## src/rtl/count_load_sequencer.sv

```systemverilog
// Sequencer that drives a parallel-load up/down counter: loads a requested start value,
// runs it to terminal count, then signals done or reloads, and tallies terminal events.
module count_load_sequencer #(
    parameter int DATA_WIDTH = 8,
    parameter int TC_WIDTH   = 4
) (
    input  logic                  Clk,
    input  logic                  RST_N,
    // Request handshake: a request transfers on a rising edge where req_valid_i and
    // req_ready_o are both 1; the requester holds value/dir/reload stable until then.
    input  logic                  req_valid_i,
    output logic                  req_ready_o,
    input  logic [DATA_WIDTH-1:0] req_value_i,
    input  logic                  req_dir_i,
    input  logic                  req_reload_i,
    input  logic                  abort_i,
    input  logic [DATA_WIDTH-1:0] cnt_value_i,
    input  logic                  cnt_cout_i,
    output logic [DATA_WIDTH-1:0] cnt_data_o,
    output logic                  cnt_load_o,
    output logic                  cnt_en_o,
    output logic                  cnt_dir_o,
    output logic                  busy_o,
    output logic                  done_o,
    output logic [TC_WIDTH-1:0]   tc_count_o,
    output logic [1:0]            dbg_state
);

    typedef enum logic [1:0] {
        IDLE = 2'd0,
        LOAD = 2'd1,
        RUN  = 2'd2,
        DONE = 2'd3
    } state_t;

    state_t state;
    logic   reload_q;

    // The counter value is observed for debug only and never steers the sequencer.
    logic unused_monitor;
    assign unused_monitor = ^cnt_value_i;

    assign dbg_state = state;

    always_ff @(posedge Clk or negedge RST_N) begin
        if (!RST_N) begin
            state       <= IDLE;
            reload_q    <= 1'b0;
            req_ready_o <= 1'b1;
            cnt_data_o  <= '0;
            cnt_load_o  <= 1'b0;
            cnt_en_o    <= 1'b0;
            cnt_dir_o   <= 1'b0;
            busy_o      <= 1'b0;
            done_o      <= 1'b0;
            tc_count_o  <= '0;
        end else begin
            case (state)
                IDLE: begin
                    if (req_valid_i) begin
                        state       <= LOAD;
                        cnt_data_o  <= req_value_i;
                        cnt_dir_o   <= req_dir_i;
                        reload_q    <= req_reload_i;
                        tc_count_o  <= '0;
                        req_ready_o <= 1'b0;
                        cnt_load_o  <= 1'b1;
                        busy_o      <= 1'b1;
                    end
                end
                LOAD: begin
                    cnt_load_o <= 1'b0;
                    if (abort_i) begin
                        state       <= IDLE;
                        busy_o      <= 1'b0;
                        req_ready_o <= 1'b1;
                    end else begin
                        state    <= RUN;
                        cnt_en_o <= 1'b1;
                    end
                end
                RUN: begin
                    // Abort takes precedence over a same-cycle terminal count.
                    if (abort_i) begin
                        state       <= IDLE;
                        cnt_en_o    <= 1'b0;
                        busy_o      <= 1'b0;
                        req_ready_o <= 1'b1;
                    end else if (cnt_cout_i) begin
                        cnt_en_o <= 1'b0;
                        if (tc_count_o != {TC_WIDTH{1'b1}}) begin
                            tc_count_o <= tc_count_o + TC_WIDTH'(1);
                        end
                        if (reload_q) begin
                            state      <= LOAD;
                            cnt_load_o <= 1'b1;
                        end else begin
                            state  <= DONE;
                            done_o <= 1'b1;
                        end
                    end
                end
                DONE: begin
                    state       <= IDLE;
                    done_o      <= 1'b0;
                    busy_o      <= 1'b0;
                    req_ready_o <= 1'b1;
                end
                default: begin
                    state <= IDLE;
                end
            endcase
        end
    end

endmodule

```

## config.mk

```make
export PLATFORM = ihp-sg13g2
export DESIGN_NAME = count_load_sequencer
export DESIGN_NICKNAME = d
export VERILOG_FILES = /design/src/rtl/count_load_sequencer.sv
export SDC_FILE = /design/constraint.sdc
export NUM_CORES = 1
export LEC_CHECK = 0
export ABC_AREA = 1
export BUFFER_PORTS_ARGS = -buffer_cell sg13g2_buf_2
export CELL_PAD_IN_SITES_DETAIL_PLACEMENT = 0
export CELL_PAD_IN_SITES_GLOBAL_PLACEMENT = 2
export CORE_MARGIN = 25
export CORE_UTILIZATION = 33
export CTS_CLUSTER_SIZE = 5
export DETAILED_ROUTE_END_ITERATION = 8
export MAX_ROUTING_LAYER = Metal4
export PLACE_DENSITY_LB_ADDON = 0.1
export SYNTH_ARGS = -nofsm -noshare
export SYNTH_HDL_FRONTEND = slang
export SYNTH_SLANG_ARGS = --single-unit
```

## constraint.sdc

```tcl
create_clock -name Clk -period 2.4 [get_ports Clk]
set_input_delay 0.12 -clock Clk [delete_from_list [all_inputs] [get_ports Clk]]
set_output_delay 0.12 -clock Clk [all_outputs]
set_load 0.03 [all_outputs]
```

==> key figures, run 1 <==
Run status
  – Status: finished clean

Placement
  – PortBufs: 34
  – Post-DP Area: 2083 µm²
  – Final GP Congestion: 0.5795
  – Place WS: 1.414 ns
  – Hpwl dp: 2860 µm

Timing
  – Final worst slack: 1.410 ns
  – Final min period: 0.9896 ns
  – Max-slew violations: 0
  – Fin. Hold Viols: 0
  – Final worst-path cycle share: 41.23%
  – Pins over their fanout limit: 0
  – Unrepaired setup endpoints after global routing: no
  – Worst hold slack: 0.1071 ns
  – Final setup fails: 0
  – Relative slew slack: 90.93%
  – Slew @ Worst Pin: 0.2274 ns
  – Clock skew: 0.001761 ns
  – Setup Total Neg Slack: 0 ns
  – Fmax achieved: 1011 MHz

Worst hold path
  – Hold Path Class: primary input to register
  – Hold-critical path depth: 3

Pwr
  – PwrDens: 629.8 nW/µm²
  – LEAKAGE: 181.7 nW
  – Worst IR drop on VDD: 5631 µV

Die
  – Starting Density: 35.84%
  – Ports: 43
  – Core footprint: 4932 µm²
  – Tap cells: 0
  – Die width: 123.2 µm
  – Die ar.: 15170 µm²
  – Rows: 18
  – Die Span Y: 123.2 µm

Worst setup path
  – Worst path required time: 2.48 ns
  – Cells along the critical path: nor2_2 -> nand2_2 -> buf_1 -> mux2_1
  – Buf/Inv on CP: 1
  – Setup crit end kind: register
  – Family with the most delay on the worst path: flip-flops
  – Critical path's slowest cell: dfrbpq_1
  – Worst R2R Path Depth: 4
  – Worst-path maximum fanout: 7
  – WS Path Type: register to register
  – Crit-path max cell delay: 0.28 ns
  – CP arrival: 1.07 ns
  – Crit path depth: 4
  – Element type at the critical path start: register

Yosys
  – Synthesized flop and latch total: 21
  – Most area-consuming cells after synthesis: dfrbpq_1, mux2_1, nand2_1, o21ai_1, nand2_2
  – Syn_area_per_cell: 18.41 µm²
  – Ys Warns: 1
  – Post-Syn Nets: 119
  – Synth cell types: 19
  – Synthesized cell area: 1767 µm²
  – Post-synthesis xor/xnor area fraction: 0%
  – Simple-gate area share of the yosys netlist: 21.77%
  – Post-Syn Instances: 96
  – Largest family of logic cells by synthesized area: simple AND/OR/NAND/NOR gates
  – Sequential area share after synthesis: 58.21%
  – Synth top area share: 58.21%
  – Complex-gate fraction of the synthesized area: 6.160%
  – Area leader, netlist: dfrbpq_1
  – Multiplexer share of the synthesized area: 9.240%

Detailed routing
  – Vias per cell: 5.179
  – Vias post-DR: 725
  – Initial drt markers: 29
  – Routed len/inst: 25.04 µm
  – Routed Wire Length: 3506 µm
  – DRC: 0
  – Final ANT Viol Nets: 0
  – TritonRoute pass-1 iters: 4

Clock network
  – CTS max path bufs: 2
  – Skew-Pair Late Insertion Delay: 0.19 ns
  – Setup Fix Bufs, Post-CTS: 0
  – Clock slew at reported path FFs: 0.04 ns
  – CTS Buf Count: 5
  – Clock root buffer: buf_4
  – TritonCTS Sinks: 21
  – CTS tree: built
  – Hold buffers post-CTS: 0
  – H-Tree Depth: 2
  – PostCTS Resize Cnt: 0

Global route
  – GRT Total Usage: 4.624%
  – GRT Residual Overflow: 0
  – First-pass GRT wire length: 5428 µm
  – Largest net degree at the start of global routing: 9
  – Vias in the first global route: 846
  – Antenna violations before repair: 0

Layout
  – Share of cells above drive strength 1: 39.29%
  – Design area: 2172 µm²
  – P&R area growth vs syn: 22.90%
  – Antenna cells: 0
  – Nets: 162
  – Util after Layout: 44.04%

Job
  – Max_cap viols: 0
per-stage QoR:
step	power, mW	cells
after global routing	1.450	140
after CTS	1.387	140
after global placement	1.223	132
after detailed placement	1.227	132
final	1.368	140
after floorplan	1.054	96
tightest hold or removal path: cells and delay by family:
family	cells	cell delay, ns
AO/OA/AOI/OAI	1	0.03
AND/OR/NAND/NOR	1	0.03
buffers and inverters	1	0.05
logic make-up after synthesis:
kind of cell / after synthesis
buffers and inverters: 12
muxes: 9
AOI/OAI and AO/OA: 12
and+or+nand+nor: 42
DFF: 21
synth_stat cells:
library cell,number
nand2b_2,1
buf_4,1
nor2_2,5
inv_2,1
nor3_2,2
nand3_1,2
inv_1,9
nor2b_2,1
dfrbpq_1,21
a21oi_1,5
nor3_1,3
mux2_1,9
nand2_1,16
nand2b_1,1
o21ai_1,7
nor2b_1,1
nor2_1,5
inv_4,1
nand2_2,5
layout by cell type, fill, tap and decap left out:
master / n
buf_2: 34
dfrbpq_1: 21
nand2_1: 16
inv_1: 12
mux2_1: 9
o21ai_1: 7
nor2_2: 5
nand2_2: 5
nor2_1: 5
a21oi_1: 5
buf_4: 5
nor3_1: 3
buf_1: 3
nand3_1: 2
nor3_2: 2
inv_4: 1
nand2b_2: 1
nor2b_2: 1
inv_2: 1
nor2b_1: 1
nand2b_1: 1
where the power goes:
group	internal (mW)	total [mW]	switching (mW)
sequential	0.675	0.736	0.0609
clock	0.0805	0.162	0.0811
combinational	0.182	0.470	0.288
flip-flops by register name, summed over array words and instances (netlist names):
signal,flops
done_o,1
req_ready_o,1
busy_o,1
cnt_en_o,1
reload_q,1
cnt_load_o,1
cnt_data_o,8
dbg_state,2
cnt_dir_o,1
tc_count_o,4
layout make-up:
class | count | area, µm²
Clock buffer | 5 | 72.58
Clock inverter | 3 | 16.33
Fill cell | 316 | 2760
Inverter | 11 | 67.13
Multi-Input combinational cell | 63 | 656.8
Sequential cell | 21 | 1029
Timing Repair Buffer | 37 | 330.2
per-layer routing:
layer	global-route usage (%)	part of all wire [%]	routed length [µm]
Metal2	7.542	50	1752
Metal3	5.942	49	1715
Metal4	0	1.1	38
Metal5	-	0	0
final timing paths:
| kind | to | slack [ns] | start |
|---|---|---|---|
| worst min-delay path | reload_q$_DFFE_PN0P_ | 0.11 | req_reload_i |
| worst min register to register | done_o$_DFFE_PN0P_ | 0.29 | done_o$_DFFE_PN0P_ |
| min in group asynchronous | cnt_data_o[6]$_DFFE_PN0P_ | 0.16 | RST_N |
| worst max register to register | cnt_data_o[6]$_DFFE_PN0P_ | 1.41 | dbg_state[1]$_DFFE_PN0P_ |
| worst max-delay path | cnt_data_o[6]$_DFFE_PN0P_ | 1.41 | dbg_state[1]$_DFFE_PN0P_ |
| max in group asynchronous | cnt_data_o[4]$_DFFE_PN0P_ | 1.95 | RST_N |
Power figures use the tool's default switching activity.
==> run 2, diff against run 1 <==
--- a/config.mk
+++ b/config.mk
@@ -10,7 +10,7 @@
 export CELL_PAD_IN_SITES_DETAIL_PLACEMENT = 0
 export CELL_PAD_IN_SITES_GLOBAL_PLACEMENT = 2
 export CORE_MARGIN = 25
-export CORE_UTILIZATION = 33
+export CORE_UTILIZATION = 31
 export CTS_CLUSTER_SIZE = 5
 export DETAILED_ROUTE_END_ITERATION = 8
 export MAX_ROUTING_LAYER = Metal4
==> constraint.sdc (replaced) <==
create_clock -name Clk -period 1 [get_ports Clk]
set_input_delay 0.05 -clock Clk [delete_from_list [all_inputs] [get_ports Clk]]
set_output_delay 0.05 -clock Clk [all_outputs]
set_load 0.03 [all_outputs]
==> run 2 against run 1 <==
- largest power group unchanged
- count of clock-buffer cells in the layout unchanged
- power grew 140%
- sequential power increased by 140%
- design area is 1.9% higher
- flip-flop and latch count stayed put
==> key figures, run 2 (synthesis results as in run 1) <==
Layout
  – Nets: 165 (was 162)
  – Finished Layout Cells: 143 (was 140)
  – Reg with most FFs: cnt_data_o (unchanged)
  – Most frequent cells in the layout: buf_2, dfrbpq_1, nand2_1 (unchanged)
  – Util after Layout: 41.16% (was 44.04%)
  – P&R area growth vs syn: 25.26% (was 22.90%)
  – Design area: 2214 µm² (was 2172 µm²)
  – Commonest non-fill, non-tap cell in the layout: buf_2 (unchanged)
  – Max reg flops: 8 (unchanged)
  – Antenna cells: 0 (unchanged)
  – Share of cells above drive strength 1: 41.96% (was 39.29%)
  – Fillers: 352 (was 316)

Timing
  – Relative slew slack: 90.39% (was 90.93%)
  – Clock skew: 0.006929 ns (was 0.001761 ns)
  – Pins over their fanout limit: 0 (unchanged)
  – Unrepaired setup endpoints after global routing: no (unchanged)
  – Setup Total Neg Slack: 0 ns (unchanged)
  – Final worst-path cycle share: 84.91% (was 41.23%)
  – Final worst slack: 0.1509 ns (was 1.410 ns)
  – Final setup fails: 0 (unchanged)
  – Fin. Hold Viols: 0 (unchanged)
  – Final min period: 0.8491 ns (was 0.9896 ns)
  – Slew @ Worst Pin: 0.2409 ns (was 0.2274 ns)
  – Fmax achieved: 1178 MHz (was 1011 MHz)
  – Max-slew violations: 0 (unchanged)

Die
  – Starting Density: 32.86% (was 35.84%)
  – Die width: 125.5 µm (was 123.2 µm)
  – Core footprint: 5378 µm² (was 4932 µm²)
  – Rows: 19 (was 18)
  – Die Span Y: 125.5 µm (was 123.2 µm)
  – Tap cells: 0 (unchanged)
  – Die ar.: 15750 µm² (was 15170 µm²)
  – Ports: 43 (unchanged)

Detailed routing
  – Final ANT Viol Nets: 0 (unchanged)
  – Initial drt markers: 20 (was 29)
  – Vias post-DR: 752 (was 725)
  – Wire length on Metal3: 1829 µm (was 1715 µm)
  – Routed Wire Length: 3569 µm (was 3506 µm)
  – TritonRoute pass-1 iters: 4 (unchanged)
  – Metal4 WL: 25 µm (was 38 µm)
  – DRC: 0 (unchanged)
  – Vias per cell: 5.259 (was 5.179)
  – Routed len/inst: 24.96 µm (was 25.04 µm)
  – Routed Metal2 length: 1714 µm (was 1752 µm)

Worst setup path
  – Crit-path max cell delay: 0.23 ns (was 0.28 ns)
  – Setup crit end kind: register (unchanged)
  – WS Path Type: register to register (unchanged)
  – Family with the most delay on the worst path: simple AND/OR/NAND/NOR gates (was flip-flops)
  – Worst-path maximum fanout: 5 (was 7)
  – Critical path's slowest cell: dfrbpq_2 (was dfrbpq_1)
  – Worst path required time: 1.08 ns (was 2.48 ns)
  – CP arrival: 0.93 ns (was 1.07 ns)
  – Crit path depth: 7 (was 4)
  – Element type at the critical path start: register (unchanged)
  – Buf/Inv on CP: 1 (unchanged)
  – Worst R2R Path Depth: 7 (was 4)
  – Cells along the critical path: inv_4 -> nor2_2 -> nand2_2 -> nand3_1 -> nor2_2 -> nand2_1 -> nand2_1 (was nor2_2 -> nand2_2 -> buf_1 -> mux2_1)

Clock network
  – CTS tree: built (unchanged)
  – CTS Buf Count: 5 (unchanged)
  – Skew-Pair Late Insertion Delay: 0.19 ns (about the same)
  – CTS max path bufs: 2 (unchanged)
  – Clock root buffer: buf_4 (unchanged)
  – H-Tree Depth: 2 (unchanged)
  – Clock slew at reported path FFs: 0.05 ns (was 0.04 ns)
  – Hold buffers post-CTS: 0 (unchanged)
  – TritonCTS Sinks: 21 (unchanged)

Global route
  – Vias in the first global route: 868 (was 846)
  – First-pass GRT wire length: 5572 µm (was 5428 µm)
  – GRT Residual Overflow: 0 (unchanged)
  – Antenna violations before repair: 0 (unchanged)
  – Largest net degree at the start of global routing: 9 (unchanged)
  – GRT Total Usage: 4.609% (was 4.624%)

Placement
  – Placed insts: 134 (was 132)
  – Post-DP Area: 2099 µm² (was 2083 µm²)
  – Place WS: 0.1094 ns (was 1.414 ns)
  – Hpwl dp: 2905 µm (was 2860 µm)
  – Final GP Congestion: 0.6202 (was 0.5795)
  – PortBufs: 34 (unchanged)

Job
  – Max_cap viols: 0 (unchanged)

Pwr
  – Worst IR drop on VDD: 6478 µV (was 5631 µV)
  – LEAKAGE: 205.9 nW (was 181.7 nW)
  – PwrDens: 1496 nW/µm² (was 629.8 nW/µm²)

Run status
  – Status: finished clean (unchanged)

Worst hold path
  – Hold Path Class: primary input to register (unchanged)
  – Hold-critical path depth: 3 (unchanged)
==> run 2: final timing paths <==
path | startpoint | slack, ns | endpoint
setup / recovery | dbg_state[1]$_DFFE_PN0P_ | 0.15 | tc_count_o[1]$_DFFE_PN0P_
hold / removal | req_reload_i | 0.04 | reload_q$_DFFE_PN0P_
setup reg to reg | dbg_state[1]$_DFFE_PN0P_ | 0.15 | tc_count_o[1]$_DFFE_PN0P_
hold reg to reg | done_o$_DFFE_PN0P_ | 0.29 | done_o$_DFFE_PN0P_
max in group asynchronous | RST_N | 0.61 | tc_count_o[3]$_DFFE_PN0P_
min in group asynchronous | RST_N | 0.09 | cnt_data_o[6]$_DFFE_PN0P_
==> run 2: worst min-delay path, delay by kind of cell <==
family	cells	cell delay [ns]
compound gates	1	0.03
buf+inv	1	0.06
simple gates	1	0.06
==> run 2: per-stage QoR <==
step | hold WS (ns) | power (mW)
after floorplan | 0.1470 | 2.529
after global placement | 0.2286 | 2.958
after detailed placement | 0.2358 | 2.962
after CTS | 0.03161 | 3.363
after global routing | 0.03784 | 3.525
final | 0.03570 | 3.311
==> run 2: metal layers <==
layer | global-route usage [%] | vias to the layer above | share of wire, %
Metal5 | - | - | 0
Metal4 | 0 | 0 | 0.70
Metal3 | 5.905 | 7 | 51
Metal2 | 7.534 | 325 | 48
Metal1 | - | 420 | -
==> run 2: area by class of cell <==
class	instances	area [µm²]	share of cell area, %
clock buffers	5	72.58	3.279
clock inverters	3	16.33	0.7377
inverters	11	67.13	3.033
multi-input cells	63	664.1	30.00
flip-flops and latches	21	1032	46.64
repair buffers	40	361.1	16.31
==> run 2: power breakdown <==
part           total, mW  internal, mW  switching, mW
combinational       1.15         0.451          0.696
clock              0.392         0.193          0.198
sequential          1.77          1.63          0.145
==> run 2: what timing repair did <==
action / 4_1_cts / 5_1_grt
endpoints found under the hold margin: 0 / 0
endpoints found under the setup margin: 0 / 3
setup buffers: 0 / 1
gates resized for setup: 0 / 3
